===== config.mk =====
export PLATFORM = asap7
export DESIGN_NAME = image_stream_rx_flat
export DESIGN_NICKNAME = d
export VERILOG_FILES = /design/src/rtl/nn_acc_img_pkg.sv /design/src/rtl/image_stream_rx_if.sv /design/src/rtl/img_pingpong_buf.sv /design/src/rtl/image_stream_rx.sv /design/src/flat_wrapper.sv
export SDC_FILE = /design/constraint.sdc
export NUM_CORES = 2
export LEC_CHECK = 0
export ABC_AREA = 1
export BUFFER_PORTS_ARGS = -buffer_cell BUFx2_ASAP7_75t_R
export CORE_AREA = 3 3 68.3 68.5
export CORNER = TC
export CTS_BUF_LIST = BUFx4_ASAP7_75t_R BUFx8_ASAP7_75t_R
export DETAILED_ROUTE_END_ITERATION = 8
export DIE_AREA = 0 0 71.3 71.5
export PLACE_DENSITY = 0.57
export SLEW_MARGIN = 0
export SYNTH_ARGS = -nofsm -noshare
export SYNTH_HDL_FRONTEND = slang
export SYNTH_HIERARCHICAL = 1
export SYNTH_MINIMUM_KEEP_SIZE = 0
export SYNTH_SLANG_ARGS = --single-unit

===== constraint.sdc =====
# times in ps, capacitances in fF
create_clock -name i_clk -period 1180 [get_ports i_clk]
set_input_delay 354 -clock i_clk [delete_from_list [all_inputs] [get_ports i_clk]]
set_output_delay 354 -clock i_clk [all_outputs]
set_load 1 [all_outputs]

===== src/rtl/nn_acc_img_pkg.sv =====
// Shared constants and types for the image stream path (glue + receiver).
package nn_acc_img_pkg;

    localparam int STREAM_WIDTH   = 128;
    localparam int IMG_DATA_WIDTH = 1024;
    localparam int BEATS          = IMG_DATA_WIDTH / STREAM_WIDTH;
    localparam int BEAT_IDX_W     = $clog2(BEATS);
    localparam int ERR_CNT_W      = 8;
    localparam int IMG_CNT_W      = 16;

    typedef enum logic {
        RECV = 1'b0,
        DROP = 1'b1
    } rx_state_e;

    typedef logic [BEAT_IDX_W-1:0] beat_idx_t;

    // One beat write into the current write slot.
    typedef struct packed {
        logic                    en;
        beat_idx_t               idx;
        logic [STREAM_WIDTH-1:0] data;
    } beat_wr_t;

endpackage


===== src/rtl/image_stream_rx_if.sv =====
// Stream-in / image-out bundle of the image receiver.
interface image_stream_rx_if;
    import nn_acc_img_pkg::*;

    logic [STREAM_WIDTH-1:0]   tdata;
    logic                      tvalid;
    logic                      tlast;
    logic                      tready;
    logic [IMG_DATA_WIDTH-1:0] image_data;
    logic                      image_valid;
    logic                      image_ready;

    // Producer of beats and consumer of images.
    modport master (
        output tdata, tvalid, tlast, image_ready,
        input  tready, image_data, image_valid
    );

    // The receiver.
    modport slave (
        input  tdata, tvalid, tlast, image_ready,
        output tready, image_data, image_valid
    );

endinterface


===== src/rtl/img_pingpong_buf.sv =====
// Two-slot image buffer: beats are written into the write slot, a commit
// hands the slot to the reader, the reader pops with valid/ready.
module img_pingpong_buf
    import nn_acc_img_pkg::*;
(
    input  logic                      i_clk,
    input  logic                      i_rst_n,
    input  beat_wr_t                  wr,
    input  logic                      commit,
    input  logic                      abort,
    output logic [1:0]                occupancy,
    output logic [IMG_DATA_WIDTH-1:0] rd_data,
    output logic                      rd_valid,
    input  logic                      rd_ready
);

    logic [1:0][IMG_DATA_WIDTH-1:0] slot_q;
    logic                           wr_ptr_q;
    logic                           rd_ptr_q;
    logic [1:0]                     occ_q;
    logic                           pop;

    assign rd_valid  = (occ_q != 2'd0);
    assign pop       = rd_valid && rd_ready;
    assign rd_data   = slot_q[rd_ptr_q];
    assign occupancy = occ_q;

    // Slot storage; an abort scrubs the partial image so stale beats never
    // leak into a later frame. The write slot is never the head slot while
    // occupancy is non-zero, so this cannot disturb a presented image.
    always_ff @(posedge i_clk or negedge i_rst_n) begin
        if (!i_rst_n) begin
            slot_q <= '0;
        end else if (abort) begin
            slot_q[wr_ptr_q] <= '0;
        end else if (wr.en) begin
            slot_q[wr_ptr_q][STREAM_WIDTH*wr.idx +: STREAM_WIDTH] <= wr.data;
        end
    end

    // Pointers and occupancy; commit and pop in the same cycle cancel out.
    always_ff @(posedge i_clk or negedge i_rst_n) begin
        if (!i_rst_n) begin
            wr_ptr_q <= 1'b0;
            rd_ptr_q <= 1'b0;
            occ_q    <= 2'd0;
        end else begin
            if (commit) wr_ptr_q <= ~wr_ptr_q;
            if (pop)    rd_ptr_q <= ~rd_ptr_q;
            occ_q <= occ_q + {1'b0, commit} - {1'b0, pop};
        end
    end

endmodule


===== src/rtl/image_stream_rx.sv =====
// Reassembles 128-bit stream beats into 1024-bit images, checks TLAST
// framing, and presents double-buffered images to the inference core.
module image_stream_rx
    import nn_acc_img_pkg::*;
(
    input  logic                 i_clk,
    input  logic                 i_rst_n,
    image_stream_rx_if.slave     bus,
    output logic                 o_frame_err_pulse,
    output logic [ERR_CNT_W-1:0] o_frame_err_cnt,
    output logic [IMG_CNT_W-1:0] o_image_cnt
);

    rx_state_e  state_q, state_d;
    beat_idx_t  k_q, k_d;
    logic       rdy_en_q;
    logic [1:0] occ;
    logic       tready;
    logic       beat_ok;
    beat_wr_t   wr;
    logic       commit;
    logic       abort;
    logic       err;

    // Held low through reset and until the first clock after release.
    assign tready     = rdy_en_q && ((state_q == DROP) || (occ != 2'd2));
    assign bus.tready = tready;
    assign beat_ok    = bus.tvalid && tready;

    // Framing FSM: next state, beat index and buffer strobes.
    always_comb begin
        state_d = state_q;
        k_d     = k_q;
        wr      = '{en: 1'b0, idx: k_q, data: bus.tdata};
        commit  = 1'b0;
        abort   = 1'b0;
        err     = 1'b0;
        if (beat_ok) begin
            case (state_q)
                RECV: begin
                    if (k_q == beat_idx_t'(BEATS-1)) begin
                        k_d = '0;
                        if (bus.tlast) begin
                            wr.en  = 1'b1;
                            commit = 1'b1;
                        end else begin
                            // Frame overran: flush until the sender's TLAST.
                            abort   = 1'b1;
                            err     = 1'b1;
                            state_d = DROP;
                        end
                    end else if (bus.tlast) begin
                        abort = 1'b1;
                        err   = 1'b1;
                        k_d   = '0;
                    end else begin
                        wr.en = 1'b1;
                        k_d   = k_q + 1'b1;
                    end
                end
                DROP: begin
                    k_d = '0;
                    if (bus.tlast) state_d = RECV;
                end
                default: state_d = RECV;
            endcase
        end
    end

    // FSM state, beat index and post-reset ready enable.
    always_ff @(posedge i_clk or negedge i_rst_n) begin
        if (!i_rst_n) begin
            state_q  <= RECV;
            k_q      <= '0;
            rdy_en_q <= 1'b0;
        end else begin
            state_q  <= state_d;
            k_q      <= k_d;
            rdy_en_q <= 1'b1;
        end
    end

    // Error pulse and saturating error count.
    always_ff @(posedge i_clk or negedge i_rst_n) begin
        if (!i_rst_n) begin
            o_frame_err_pulse <= 1'b0;
            o_frame_err_cnt   <= '0;
        end else begin
            o_frame_err_pulse <= err;
            if (err && (o_frame_err_cnt != {ERR_CNT_W{1'b1}}))
                o_frame_err_cnt <= o_frame_err_cnt + 1'b1;
        end
    end

    // Committed image count, free-running wrap.
    always_ff @(posedge i_clk or negedge i_rst_n) begin
        if (!i_rst_n) o_image_cnt <= '0;
        else if (commit) o_image_cnt <= o_image_cnt + 1'b1;
    end

    img_pingpong_buf u_buf (
        .i_clk     (i_clk),
        .i_rst_n   (i_rst_n),
        .wr        (wr),
        .commit    (commit),
        .abort     (abort),
        .occupancy (occ),
        .rd_data   (bus.image_data),
        .rd_valid  (bus.image_valid),
        .rd_ready  (bus.image_ready)
    );

endmodule


===== src/flat_wrapper.sv =====
// flat-port wrapper written by rule: the top's interface ports become plain ports
module image_stream_rx_flat import nn_acc_img_pkg::*;
  (i_clk, i_rst_n, o_frame_err_pulse, o_frame_err_cnt, o_image_cnt, bus_tdata, bus_tvalid, bus_tlast, bus_image_ready, bus_tready, bus_image_data, bus_image_valid);
  image_stream_rx_if bus_i ();
  input  logic i_clk;
  input  logic i_rst_n;
  output logic o_frame_err_pulse;
  output logic [ERR_CNT_W-1:0] o_frame_err_cnt;
  output logic [IMG_CNT_W-1:0] o_image_cnt;
  input wire logic [$bits(bus_i.tdata)-1:0] bus_tdata;
  input wire logic [$bits(bus_i.tvalid)-1:0] bus_tvalid;
  input wire logic [$bits(bus_i.tlast)-1:0] bus_tlast;
  input wire logic [$bits(bus_i.image_ready)-1:0] bus_image_ready;
  output wire logic [$bits(bus_i.tready)-1:0] bus_tready;
  output wire logic [$bits(bus_i.image_data)-1:0] bus_image_data;
  output wire logic [$bits(bus_i.image_valid)-1:0] bus_image_valid;
  assign bus_i.tdata = bus_tdata;
  assign bus_i.tvalid = bus_tvalid;
  assign bus_i.tlast = bus_tlast;
  assign bus_i.image_ready = bus_image_ready;
  assign bus_tready = bus_i.tready;
  assign bus_image_data = bus_i.image_data;
  assign bus_image_valid = bus_i.image_valid;
  image_stream_rx u_core (.i_clk(i_clk), .i_rst_n(i_rst_n), .bus(bus_i), .o_frame_err_pulse(o_frame_err_pulse), .o_frame_err_cnt(o_frame_err_cnt), .o_image_cnt(o_image_cnt));
endmodule

==> metrics <==
I/O Buffers 1183; share of cells above drive strength 1 0.142; worst reg2reg endpoint u_core/u_buf/slot_q[728]; Final Hold Viols 0; failing checks slew limit; pre-CTS setup slack ~250 ps; Worst setup SP type flop; Die Width 71.3 µm; Total Routing Usage GR 0.129; reg-to-reg setup timing slack 459 ps; Setup Viol. Count Final 0; fin worst setup slack 162 ps; H-tree depth 5; highest-count cells in the layout ignoring fill and taps 2242 x NAND2x1, 2083 x TIEHIx1, 2082 x DFFASRHQNx1; WS Path Type reg -> out; GRT Residual Overflow 0; Max Clock Freq 0.982 GHz; status complete, but fails checks; vias in the first global route 101000; GP Congestion just under 0.6; Starting DRT DRC Count between 2000 and 2500; Sink Count 2082; Die Y 71.5 µm; Pre-antenna DRT Iters 4; CP Launch Point u_core/u_buf/rd_ptr_q; maximum fanout along the worst path 64; Hold Path Class reg -> reg; Pwr Density approximately 3100 nW/µm²; most common cell after layout, fill and taps aside NAND2x1; Avg Synthesized Cell Area 0.142 µm²; Reg clk slew, reported paths roughly 14 ps; CP endpoint kind primary output; hpwl dp 40400 µm; Tmin final 1018 ps; Initial Utilization 0.400; Clock Skews 10.3 ps; Root Buffer BUFx8; core box area approximately 4200 µm²; hold depth 1; die area approximately 5000 µm²; Vias/cell 7.72; Num CTS Buffers 275; post-route clock period utilization 0.863; Post-Syn Area 1700 µm²; FF+latch count, synth approximately 2100; cells after synthesis ~12000; Hold Path End u_core/u_buf/slot_q[98]; total wire length 57200 µm; largest net degree at the start of global routing 131; worst rel slew slack -0.0454; row cnt between 200 and 250; post-DR wirelength/cell 3.65 µm; CTS-repair resized insts 0; RSZ-0062 raised after global routing false; antenna cells 0; Worst EP required 826 ps; Worst-Margin Slew 335 ps; CP arrival 664 ps; Vias roughly 120k; Layout Nets 14900; global-route wire length before repair 78200 µm; HP Start u_core/u_buf/slot_q[98]; setup_tns 0 ps; synth warn 34; Slew Viols, Final 62; VDD IR-drop max 1.56 mV; cts hold-fix bufs 0; Reg2Reg Depth 11; CTS tree built; sequential area share after synthesis 0.465; Skew-Pair Late Insertion Delay approximately 140 ps; Clock Tree Buf Depth 4; # IOs roughly 1200; setup bufs post-CTS 0; worst reg2reg path startpoint u_core/state_q; antenna viol nets, final 0; Cell variety after synth 29; area growth from synthesis to layout 13.7%; max-cap violation count 0; # DRC 0; LEAKAGE 1.42 µW
## critical path: stages (launching register included)
cell and delay [ps]:
DFFASRHQNx1 111, BUFx10 53, BUFx24 51, BUFx10 63
NOR2x1 38, AO21x1 28, BUFx2 23
## power by group
part           switching (µW)  internal [µW]  leakage, µW
Sequential                240           1970        0.346
Combinational            1140            682        0.981
Clock                     816           1130       0.0956
## metrics by stage
step / utilization / hold slack (ps) / cell area [µm²] / std cells / total power (µW)
4_1_cts: 0.454 / 54.7 / 1930 / 15700 / 6000
6_report: 0.455 / 54.6 / 1930 / 15700 / 5980
3_5_place_dp: 0.437 / 55.0 / 1860 / 15200 / 4080
2_1_floorplan: - / 53.5 / 1790 / 14000 / 3370
3_3_place_gp: 0.437 / 54.7 / 1860 / 15200 / 4080
5_1_grt: 0.455 / 56.0 / 1930 / 15700 / 6180
## flip-flops by register name, summed over array words and instances, names as in the netlist, 2 cells and up
name	flops
u_core/o_frame_err_cnt	8
u_core/o_image_cnt	16
u_core/u_buf/occupancy	2
u_core/u_buf/slot_q	2048
u_core/k_q	3
## final cells by class
| class | instances | area (µm²) |
|---|---|---|
| Fill cell | 22200 | 2310 |
| Sequential cell | 2082 | 789 |
| Multi-Input combinational cell | 7369 | 770 |
| Timing Repair Buffer | 1478 | 123 |
| Tie cell | 2083 | 91.1 |
| Clock buffer | 434 | 69.4 |
| Inverter | 1470 | 64.7 |
| Tap cell | 725 | 21.1 |
| Clock inverter | 34 | 2.73 |
## synthesized netlist by cell type (all sizes together)
| master | count | area share |
|---|---|---|
| NOR2 | 1058 | 0.055 |
| AND2 | 133 | 0.0068 |
| NOR3 | 9 | 0.0010 |
| AO21 | 909 | 0.047 |
| OAI21 | 1155 | 0.079 |
| OA21 | 1 | 0.000060 |
| DFFASRHQN | 2082 | 0.46 |
| NAND3 | 1165 | 0.11 |
| AO22 | 1 | 0.000077 |
| OR2 | 1 | 0.000051 |
| INV | 1470 | 0.038 |
| AOI21 | 150 | 0.010 |
| OR3 | 513 | 0.026 |
| AND3 | 12 | 0.00062 |
| XNOR2 | 1 | 0.000094 |
| TIEHI | 2 | 0.000051 |
| BUF | 1006 | 0.044 |
| NAND2 | 2246 | 0.12 |
| OAI22 | 1 | 0.000086 |
| XOR2 | 14 | 0.0013 |
## worst max-delay path by stage
| stage | end | slack (ps) | cells past startpoint |
|---|---|---|---|
| final | bus_image_data[974] | 162 | 6 |
| after detailed placement | u_core/u_buf/slot_q[916] | 248 | 14 |
| after global routing | bus_image_data[974] | 160 | 6 |
| after global placement | u_core/u_buf/slot_q[918] | 249 | 14 |
| after floorplan | u_core/u_buf/slot_q[1654] | 484 | 12 |
| after CTS | bus_image_data[719] | 178 | 5 |
## routing by layer
metal	share of wire	up-vias	wire length, µm	global-route usage
M7	0	-	0	0
M6	0.00019	4	11	0.000238
M5	0.037	20	2120	0.0281
M4	0.12	1171	7080	0.0558
M3	0.47	8057	27000	0.253
M2	0.37	70700	21000	0.297
M1	-	41000	-	-
## kinds of logic (layout without fill, tap and decap cells)
family          Yosys count  after routing  synth area share
simple gates           5137           5137             0.315
xor+xnor                 15             15           0.00142
compound gates         2217           2217             0.137
flops                  2082           2082             0.465
other cells               2           2083         0.0000515
buf+inv                2476           3416            0.0820
(Power assumes the default switching activity.)
